[src/rtl/decoder_pipe.sv]
// decoder_pipe: pipelined one-hot/thermometer/inverted decoder with valid/ready skid buffer.
// Define DECODER_PIPE_STATS_EN to add saturating acc_cnt/stall_cnt outputs.
module decoder_pipe #(
  parameter int IN_W = 3,
  localparam int OUT_W = 2**IN_W
) (
  input  logic             clk,
  input  logic             rst_n,
  input  logic             in_valid,
  output logic             in_ready,
  input  logic [0:IN_W-1]  din,
  input  logic [0:1]       mode,
  input  logic             en,
  output logic             out_valid,
  input  logic             out_ready,
  output logic [0:OUT_W-1] dout
`ifdef DECODER_PIPE_STATS_EN
  ,
  output logic [0:15]      acc_cnt,
  output logic [0:15]      stall_cnt
`endif
);
  typedef enum logic [1:0] {EMPTY, ONE, FULL} state_t;
  state_t state, state_nx;
  logic [OUT_W:0] one;
  logic [OUT_W-1:0] hot, therm, res, main, skid, main_nx;
  logic acc, pop, ld_main, ld_skid;
  assign acc = in_valid && in_ready;
  assign pop = out_valid && out_ready;
  assign out_valid = state != EMPTY;
  assign dout = main;
  // decode at OUT_W+1 bits so the top thermometer index yields all ones
  always_comb begin
    one = (OUT_W+1)'(1) << din;
    hot = one[OUT_W-1:0];
    therm = OUT_W'((one << 1) - 1'b1);
    res = !en ? '0 :
          mode == 2'b00 ? hot :
          mode == 2'b01 ? therm :
          mode == 2'b10 ? ~hot : '0;
  end
  always_comb begin
    state_nx = state;
    ld_main = 1'b0;
    ld_skid = 1'b0;
    main_nx = res;
    case (state)
      EMPTY: if (acc) begin
        state_nx = ONE;
        ld_main = 1'b1;
      end
      ONE: if (acc && pop) ld_main = 1'b1;
      else if (acc) begin
        ld_skid = 1'b1;
        state_nx = FULL;
      end
      else if (pop) state_nx = EMPTY;
      FULL: if (pop) begin
        ld_main = 1'b1;
        main_nx = skid;
        state_nx = ONE;
      end
      default: state_nx = EMPTY;
    endcase
  end
  always_ff @(posedge clk or negedge rst_n)
    if (!rst_n) begin
      state <= EMPTY;
      in_ready <= 1'b0;
      main <= '0;
      skid <= '0;
    end else begin
      state <= state_nx;
      in_ready <= state_nx != FULL;
      if (ld_main) main <= main_nx;
      if (ld_skid) skid <= res;
    end
`ifdef DECODER_PIPE_STATS_EN
  always_ff @(posedge clk or negedge rst_n)
    if (!rst_n) begin
      acc_cnt <= '0;
      stall_cnt <= '0;
    end else begin
      if (acc && acc_cnt != 16'hFFFF) acc_cnt <= acc_cnt + 16'd1;
      if (out_valid && !out_ready && stall_cnt != 16'hFFFF) stall_cnt <= stall_cnt + 16'd1;
    end
`endif
endmodule

[config.mk]
export PLATFORM = asap7
export DESIGN_NAME = decoder_pipe
export DESIGN_NICKNAME = d
export VERILOG_FILES = /design/src/rtl/decoder_pipe.sv
export SDC_FILE = /design/constraint.sdc
export NUM_CORES = 1
export LEC_CHECK = 0
export BUFFER_PORTS_ARGS = -buffer_cell BUFx2_ASAP7_75t_R
export CORE_MARGIN = 1.2
export CORE_UTILIZATION = 30
export CORNER = BC
export DETAILED_ROUTE_END_ITERATION = 12
export GPL_TIMING_DRIVEN = 0
export HOLD_SLACK_MARGIN = 6.0
export MAX_ROUTING_LAYER = M5
export PLACE_DENSITY = 0.52
export SETUP_SLACK_MARGIN = 40.0
export SYNTH_ARGS = -nofsm -noshare
export SYNTH_HDL_FRONTEND = slang
export SYNTH_SLANG_ARGS = --single-unit
[constraint.sdc]
# times in ps, capacitances in fF
create_clock -name clk -period 195 [get_ports clk]
set_input_delay 29.25 -clock clk [delete_from_list [all_inputs] [get_ports clk]]
set_output_delay 29.25 -clock clk [all_outputs]
set_load 1 [all_outputs]
# Word level (Yosys, flattened, before mapping)

Index checks and enable logic that the tools add are counted.

Input port bits: 10
Flip-flop bits (word level): 19
Word-level logic and storage cells: 36

Eq/ne operators: 5
Multiplexer cells: 18
Bitwise gates (word level): 1
$add $sub $neg: 1
Reduce and logical (&&, ||, !) cells: 6
Shifts and indexed selects: 1

Operator list:

| cell                                                               | number |
|---|---|
| 8-bit 2-to-1 mux                                                   | 6 |
| 2-bit 2-to-1 mux                                                   | 5 |
| 8-bit NOT                                                          | 1 |
| 1-bit by 3-bit << shifter with 8-bit output, first input constant  | 1 |
| 8-bit by 1-bit subtractor with 8-bit output, second input constant | 1 |
| 2-bit case mux with 3 select lines                                 | 1 |
| 1-bit 2-to-1 mux                                                   | 5 |
| 2-bit by 1-bit == test with 1-bit output, second input constant    | 2 |
| 2-bit == test, second input constant                               | 2 |
| 2-bit logical NOT                                                  | 2 |
| 1-bit logical AND                                                  | 3 |
| 1-bit case mux with 3 select lines                                 | 1 |
| 2-bit != test, second input constant                               | 1 |
| 2-bit nonzero test                                                 | 1 |

# Logic depth before layout (Yosys ltp)

Gate-level depths: netlist (run 1).

Word-level depth: 8
Gate-level depth with buffers: 6
Depth with buffers taken out: 4

# Least setup slack after synthesis (run 1)

Ideal clock, no wire load.

Kind: register to register
Start point: register state[0]
End point: register main[2], in the netlist dout[5]
Clock period less this slack: 151.9 ps
Stages on the path, launching flop included: 7
Required time: 180.3 ps
Slack: 43.1 ps
Arrival time: 137.2 ps
Setup time: 14.7 ps
Path buffers: 2
Cells stage by stage: DFFASRHQNx1 -> BUFx4f -> INVx1 -> OR3x1 -> BUFx3 -> AND4x1 -> OA31x2

Longest elaborated chain between the ends: 5
Elaborated cells on any way between the ends: 11
Those cells by class: 2 x eq/ne; 5 x mux; 4 x reduce/logical

RTL lines:

| what                               | RTL line | RTL |
|---|---|---|
| start: declaration                 | 24       | `state_t state, state_nx;` |
| start signal: assignment           | 73       | `state <= state_nx;` |
| 2-bit nonzero test                 | 30       | `assign out_valid = state != EMPTY;` |
| 1-bit logical AND                  | 29       | `assign pop = out_valid && out_ready;` |
| 1-bit logical AND                  | 52       | `ONE: if (acc && pop) ld_main = 1'b1;` |
| 1-bit 2-to-1 mux                   | 52       |  |
| 1-bit case mux with 3 select lines | 47       | `case (state)` |
| end signal: assignment             | 75       | `if (ld_main) main <= main_nx;` |
| end: declaration                   | 26       | `logic [OUT_W-1:0] hot, therm, res, main, skid, main_nx;` |

Parallel ways exist; a longest one is shown, timed or not.
A chain may end at the register's enable or synchronous reset.

# Final worst setup path (run 1)

Start point: register state[0]
End point: register main[1], in the netlist dout[6]

The elaborated chain is that of the path after synthesis.

==> metrics list, run 1 <==
* Initial core utilization: 31.4%
* DRC errors left: 0
- Cell internal power was estimated by the tool at 518 uW.
- RePlAce Congestion: 0.569
- The first global-routing pass estimated 669 um of wire.
* Synth Cell Area: 21.2 um2
- Wires add up to around 400 um.
* Number of cells after detailed placement: 246
* Worst path bufs/invs: 2
- Along the worst path, the maximum fanout reaches 7.
- Cell type with the largest total area after synthesis: DFFASRHQNx1_ASAP7_75t_R
* Fraction of synthesized cell area taken by the top area cell type: ~34%
- The largest single stage delay on the critical path is 46 ps.
* Number of global-route vias before repair: 1421
* Dominant combinational cell family by area after synthesis: simple AND/OR/NAND/NOR gates
- Fraction of final layout cells sized beyond drive strength 1: a little under half
* Endpoint arrival time on the critical path: 193 ps
- Xor and xnor fraction of the mapped netlist area: less than 1%
- Of the total power, combinational logic draws 51.9%.
* Post-synthesis compound-gate area fraction: about a quarter
* Residual overflow from global routing: 0
- Startpoint types: flip-flop
* Routed length on M2: 186 um
- H-tree level count: 1
- Most common cell after layout, fill and taps aside: INVx1_ASAP7_75t_R
- After filler insertion, the fill cell instance count of the layout stands at 379.
- Clock network fraction of total power: 13.7%
- Avg Synthesized Cell Area: 0.138 um2
* Non-Filler Instances: 261
- Clock Skews: 3.36 ps
- The cell count after synthesis came out at approximately 150.
* Post-synthesis adder-cell area fraction: 0%
- Simple-Gate Fraction of Synth Area: 26.2%
- Cells taking the most area after synthesis: DFFASRHQNx1_ASAP7_75t_R 34%, OA31x2_ASAP7_75t_R 8.3%, OA21x2_ASAP7_75t_R 4.8%
* Number of clock sinks: 19
- Hold violation count in the final report: 0
- Sequential share of power: around 34%
- The root buffer cell chosen for the clock tree is BUFx2_ASAP7_75t_R.
* Sw Pwr: 255 uW
- Via count: 1525
- Summed over all nets, the half-perimeter wirelength after detailed placement is 296 um.
- After layout, the worst path uses 82.5% of the clock period.
- Setup Total Neg Slack: 0 ps
- The repair_antennas step left the layout with diodes totalling 0.
* Sw frac: 33.0%
- The worst register-to-register path ends at dout[6]$_DFFE_PN0P_.
- The kind of cell with the highest combined delay along the critical path is simple AND/OR/NAND/NOR gates.
- The critical path crosses 5 cells after its start point.
- Wire length on M4: 18 um
- Die span in y: 10.8 um
- Number of buffers added by the clock tree synthesis step: 3
* Status: finished clean
* Number of cells on the worst reg-to-reg path: 5
- Port-buffer cells: 15
* LEAKAGE: ~0.014 uW
- Slack of the worst reg-to-reg path: 34 ps
- WL per Instance: approximately 1.6 um
- Max_slew headroom: 80.4%
- Maximum number of pins on one net before global-route repair: 20
- R2r startpoint: state[0]$_DFF_PN0_
- Cells traversed along the worst timing path: BUFx6f, AND3x4, BUFx3, OR4x2, OA31x2
* Post-route ant nets: 0
* Classification of the worst-slack hold path: in2async
- Clock slew at the register clock pins of the worst setup and hold paths: 28 ps
- Boundary Pins: 20
- In the global route stage, overall resource usage came out at 5.85%.
* Achievable frequency: 6.22 GHz
- In this run, the number of DRC markers left after iteration 0 of detailed routing was 38.
- The clock period could shrink to about 160 ps.
- Setup-failing EPs final: 0
- The floorplan has 30 rows.
- At the pin with the least slew margin, the transition time is roughly 63 ps.
- Routed length on M3: 188 um
* Worst setup path endpoint: dout[6]$_DFFE_PN0P_
- Pins over their slew limit: 0
- Synth warn: 1
* DIE AREA: 117 um2
* Top library cells by usage in the layout, fill and taps aside: 22 x INVx1_ASAP7_75t_R, 20 x BUFx2_ASAP7_75t_R, 19 x DFFASRHQNx1_ASAP7_75t_R, 19 x TIEHIx1_ASAP7_75t_R, 13 x BUFx3_ASAP7_75t_R
* Worst VDD drop: between 5 and 6 mV
- The clock reaches the later pin of the worst-skew pair after 35 ps.
- Total iterations of the first detailed-routing run: 4
- Worst setup EP type: flip-flop
- Max-cap violations in this run came to 0.
- Synth cell types: 35
- Start-to-end type of the worst setup path: reg2reg
- Horizontal extent of the die: 10.8 um
* Post-synthesis register bit count: 19
- Synth-to-Final Area Change: 24.5%
- In this run the worst setup path begins at state[0]$_DFF_PN0_.
* Layout net count: between 200 and 250
- TritonCTS built the clock tree.
- Measured on the finished design, the core utilization comes to between 30% and 40%.
- Seq/Total Area, Yosys: 34.0%
- Setup repair after global routing missed its margin: yes
- No sink is reached through more buffers than the 2 on the longest clock path.
- Required arrival time at the worst endpoint: 227 ps
* PD cells: 29300 mW/mm2
* Vias per Instance: 5.84
* Area of the core: about 67 um2
- Slowest stage cell, crit path: DFFASRHQNx1_ASAP7_75t_R
-- logic make-up after synthesis --
kind of cell | after synthesis
compound gates | 40
other cells | 1
simple gates | 53
flops | 19
buf+inv | 39
xor+xnor | 1
-- Yosys cell counts --
| cell | number |
|---|---|
| AND2x2_ASAP7_75t_R | 7 |
| AND3x1_ASAP7_75t_R | 3 |
| AND3x4_ASAP7_75t_R | 1 |
| AND4x1_ASAP7_75t_R | 7 |
| AND4x2_ASAP7_75t_R | 2 |
| AO21x1_ASAP7_75t_R | 7 |
| AO221x1_ASAP7_75t_R | 1 |
| AO32x1_ASAP7_75t_R | 3 |
| AOI211x1_ASAP7_75t_R | 2 |
| AOI21x1_ASAP7_75t_R | 1 |
| BUFx12f_ASAP7_75t_R | 1 |
| BUFx3_ASAP7_75t_R | 5 |
| BUFx4f_ASAP7_75t_R | 4 |
| BUFx6f_ASAP7_75t_R | 4 |
| DFFASRHQNx1_ASAP7_75t_R | 19 |
| INVx1_ASAP7_75t_R | 23 |
| INVx3_ASAP7_75t_R | 1 |
| INVx5_ASAP7_75t_R | 1 |
| NAND2x1_ASAP7_75t_R | 6 |
| NAND3x1_ASAP7_75t_R | 1 |
| NOR2x1_ASAP7_75t_R | 7 |
| NOR3x1_ASAP7_75t_R | 1 |
| NOR3x2_ASAP7_75t_R | 1 |
| OA211x2_ASAP7_75t_R | 6 |
| OA21x2_ASAP7_75t_R | 10 |
| OA31x2_ASAP7_75t_R | 8 |
| OAI21x1_ASAP7_75t_R | 2 |
| OR2x2_ASAP7_75t_R | 1 |
| OR3x1_ASAP7_75t_R | 5 |
| OR3x4_ASAP7_75t_R | 1 |
| OR4x1_ASAP7_75t_R | 4 |
| OR4x2_ASAP7_75t_R | 5 |
| OR5x1_ASAP7_75t_R | 1 |
| TIEHIx1_ASAP7_75t_R | 1 |
| XOR2x2_ASAP7_75t_R | 1 |
-- worst min path at each step --
stage,from,to
6_report,rst_n,state[0]$_DFF_PN0_
5_1_grt,rst_n,dout[3]$_DFFE_PN0P_
4_1_cts,rst_n,state[0]$_DFF_PN0_
3_5_place_dp,rst_n,in_ready$_DFF_PN0_
3_3_place_gp,rst_n,in_ready$_DFF_PN0_
2_1_floorplan,rst_n,dout[0]$_DFFE_PN0P_
-- layer usage --
layer	vias to the layer above	track usage, %	part of all wire (%)
M5	0	1.43	2.9
M1	610	-	-
M3	50	8.41	46
M6	0	-	0
M4	14	0.921	4.4
M7	-	-	0
M2	851	11.1	46
-- flip-flops by register name, summed over array words and instances (netlist names) --
register / count
dout: 8
state: 2
skid: 8
in_ready: 1
-- per-stage QoR --
step                instance area, um2  total power, uW  hold WS (ps)  worst slack [ps]
floorplan                         21.9              567          12.3              43.1
global placement                  24.8              642          39.2              33.9
detailed placement                24.8              643          39.3              33.9
CTS                               26.3              774          11.3              36.3
global route                      26.3              802          10.1              31.8
finish                            26.3              772          9.76              34.1
-- power groups by stage --
stage                     Clock, uW  Combinational (uW)  Sequential [uW]
final                           106                 401              266
after global routing            111                 422              269
after global placement            0                 372              270
after CTS                       105                 404              265
after floorplan                   0                 299              268
after detailed placement          0                 373              270
-- repair_timing --
item | CTS | global route
gates cloned | 1 | 0
hold buffers | 2 | 0
pin swaps | 8 | 3
endpoints found under the hold margin | 20 | 0
setup endpoints to repair | 14 | 17
gates resized for setup | 5 | 1
setup buffers | 8 | 0
-- area by class of cell --
| class | count | area [um2] | area share [%] |
|---|---|---|---|
| Buffer | 14 | 1.84 | 6.97 |
| Clock buffer | 4 | 0.452 | 1.72 |
| Inverter | 25 | 1.21 | 4.59 |
| Multi-Input combinational cell | 94 | 11.0 | 41.9 |
| Sequential cell | 19 | 7.20 | 27.3 |
| Tap cell | 60 | 1.75 | 6.64 |
| Tie cell | 19 | 0.831 | 3.15 |
| Timing Repair Buffer | 26 | 2.03 | 7.69 |
Power figures use the tool's default switching activity.
==> run 2: changes to the inputs <==
--- a/config.mk
+++ b/config.mk
@@ -13,7 +13,7 @@
 export GPL_TIMING_DRIVEN = 0
 export HOLD_SLACK_MARGIN = 6.0
 export MAX_ROUTING_LAYER = M5
-export PLACE_DENSITY = 0.52
+export PLACE_DENSITY = 0.53
 export SETUP_SLACK_MARGIN = 40.0
 export SYNTH_ARGS = -nofsm -noshare
 export SYNTH_HDL_FRONTEND = slang
==> constraint.sdc (replaced) <==
# times in ps, capacitances in fF
create_clock -name clk -period 140 [get_ports clk]
set_input_delay 21 -clock clk [delete_from_list [all_inputs] [get_ports clk]]
set_output_delay 21 -clock clk [all_outputs]
set_load 1 [all_outputs]
==> metrics list, run 2 (synthesis results as in run 1) <==
* Status: finished, violations left
* Failing checks: negative setup slack
- Boundary Pins: 20 (unchanged)
- The routed length per placed instance is 1.51 um (-2.9%).
- Final setup slack of the worst path: -20.5 ps (-54.6 ps)
- The post-detailed-route via-to-cell ratio came to 5.76 (-1.3%).
- Final critical-path required period: 160 ps (-0.438 ps)
* Routed length on M3: 188 um (unchanged)
* Number of violations reported at the end of detailed-routing iteration 0: 21 (-45%)
- The placeable core area came to 67.4 um2 (unchanged).
- Antenna diode count: 0 (unchanged)
- Most common cell after layout, fill and taps aside: BUFx3_ASAP7_75t_R
* Via count: 1568 (+2.8%)
* Startpoint of the lowest-slack hold path: mode[1]
* Layout net count: 223 (+5.2%)
- The maximum operating frequency came to 6.23 GHz (+0.27%).
- R2r startpoint: state[1]$_DFF_PN0_
- Routed length on M2: 195 um (+4.8%)
- The layout cell share with drive strength beyond 1 was 48.1% (+2.8 points).
* Worst path bufs/invs: 3 (+1)
- The first-pass GRT wire length is 683 um (+2.1%).
- DIE AREA: 117 um2 (unchanged)
- Top library cells by usage in the layout, fill and taps aside: 28 x BUFx3_ASAP7_75t_R, 22 x INVx1_ASAP7_75t_R, 19 x DFFASRHQNx1_ASAP7_75t_R, 19 x TIEHIx1_ASAP7_75t_R, 12 x BUFx2_ASAP7_75t_R
- The power per unit of standard cell area is 42200 mW/mm2 (+44%).
- The remaining antenna violation count came to 0 (unchanged).
- The area occupied by multi-input gates is 11.1 um2 (+0.53%).
* Horizontal extent of the die: 10.8 um (unchanged)
- Root Buffer: BUFx2_ASAP7_75t_R
- The detailed placer's ending HPWL came to 294 um (-0.64%).
* Area of all placed cells without fillers: 27.7 um2 (+5.1%)
- Worst VDD drop: 7.85 mV (+54%)
- The slew of the pin with the lowest slew margin is 62.0 ps (-0.899 ps).
- Worst Path Max Fanout: 8 (+1)
- Number of buffers added by the clock tree synthesis step: 3 (unchanged)
* Wire length on M4: 15 um (-17%)
- The total setup violations reported at the end of the flow came to 21 (+21).
- The final-report max-slew violation count is 0 (unchanged).
* Hold violation count in the final report: 0 (unchanged)
* Std-Cell Rows: 30 (unchanged)
- STA classifies the critical path startpoint as a flip-flop.
- The critical path is of the reg2reg type.
- Relative to the synthesized area, the layout overhead comes to 30.9%.
- Setup Total Neg Slack: -327 ps (-327 ps)
* Max Root-Sink Buffers: 2 (unchanged)
- Required arrival time at the worst endpoint: 162 ps (-65 ps)
* Total Wirelength: 412 um (+1.2%)
* DRC errors left: 0 (unchanged)
- Clock slew at the register clock pins of the worst setup and hold paths: 26 ps (-2 ps)
- Total iterations of the first detailed-routing run: 2 (-2)
* Number of fillers in the final layout: 372 (-1.8%)
- The final period utilization is 115% (+32 points).
* Start point of the critical path: state[1]$_DFF_PN0_
- The total of buffers placed on input and output ports was 15 (unchanged).
* Number of clock sinks: 19 (unchanged)
- Cells traversed along the worst timing path: BUFx6f, INVx5, AND3x4, BUFx12f, AO32x1, OA21x2
* Slowest stage cell, crit path: DFFASRHQNx1_ASAP7_75t_R
- The largest net degree at the start of global routing was 20 (unchanged).
- The die boundary height was 10.8 um (unchanged).
- LEAKAGE: 0.0157 uW (+8.9%)
* Clock Skews: 3.43 ps (+0.0703 ps)
- The number of max-capacitance violations reported was 0 (unchanged).
- The H-tree depth came to 1 (unchanged).
* Initial core utilization: 31.4% (unchanged)
- Area taken by flip-flops and latches: 7.20 um2 (unchanged)
* Number of global-route vias before repair: 1456 (+2.5%)
- Clock latency on the worst-skew pair: 35 ps (about the same)
* Slack of the worst reg-to-reg path: -20 ps (-55 ps)
* Endpoint arrival time on the critical path: 182 ps (-10 ps)
- Placed instance area: 24.9 um2 (+0.41%)
- Top layer reached by signal wires: M5
- The worst-case headroom to the max-slew limit came to 80.6% (+0.28 points).
- Residual overflow from global routing: 0 (unchanged)
- TritonCTS built the clock tree.
- Global routing usage summed across all routing layers: 5.94% (+0.088 points)
- CP max stage delay: 46 ps (about the same)
- Classification of the worst-slack hold path: in2reg
- Worst setup EP type: flip-flop
- Setup repair after global routing could not meet its margin everywhere.
- The weighted congestion reported at the end of routability-driven placement is 0.551 (-3.1%).
- Cell family with most CP delay: flip-flops
[run 2: per-layer routing]
metal,up-vias,GRT usage (%)
M1,632,-
M7,-,-
M2,874,11.7
M6,0,-
M3,51,8.22
M4,11,0.602
M5,0,1.80
[run 2: final timing paths]
path | to | depth (start not counted)
max | dout[4]$_DFFE_PN0P_ | 6
min | skid[0]$_DFFE_PN0P_ | 3
max reg2reg | dout[4]$_DFFE_PN0P_ | 6
min reg2reg | skid[3]$_DFFE_PN0P_ | 2
max in group asynchronous | dout[2]$_DFFE_PN0P_ | 3
min in group asynchronous | dout[0]$_DFFE_PN0P_ | 3
[run 2: per-stage QoR]
step / hold WS, ps / instances / utilization [%] / total power, uW / worst slack, ps
2_1_floorplan: 4.10 / 171 / - / 797 / -10.6
3_3_place_gp: 30.6 / 246 / 36.9 / 901 / -18.2
3_5_place_dp: 30.6 / 246 / 36.9 / 902 / -17.9
4_1_cts: 11.7 / 269 / 40.5 / 1150 / -19.9
5_1_grt: 11.2 / 272 / 41.1 / 1220 / -23.9
6_report: 12.5 / 272 / 41.1 / 1170 / -20.5
[run 2: area by class of cell]
cell class | count | area share, %
Buffer | 14 | 6.64
Tap cell | 60 | 6.32
Sequential cell | 19 | 26.0
Timing Repair Buffer | 37 | 12.0
Tie cell | 19 | 3.00
Inverter | 25 | 4.37
Multi-Input combinational cell | 94 | 40.1
Clock buffer | 4 | 1.63
[run 2: power by group]
part | internal [uW] | switching [uW] | total (uW)
registers | 331 | 37.6 | 369
logic | 391 | 264 | 655
clock network | 77.3 | 67.2 | 145
total | 800 | 368 | 1170
[run 2: repair_timing]
| action | CTS | global route |
|---|---|---|
| hold endpoints to repair | 21 | 0 |
| gates resized for setup | 16 | 3 |
| gates cloned | 2 | 0 |
| hold buffers | 4 | 0 |
| endpoints found under the setup margin | 29 | 29 |
| setup buffers | 13 | 3 |
| pin swaps | 8 | 7 |
[run 2: worst min-delay path, delay by kind of cell]
family	cells	cell delay, ps
buf+inv	1	15
compound gates	2	25
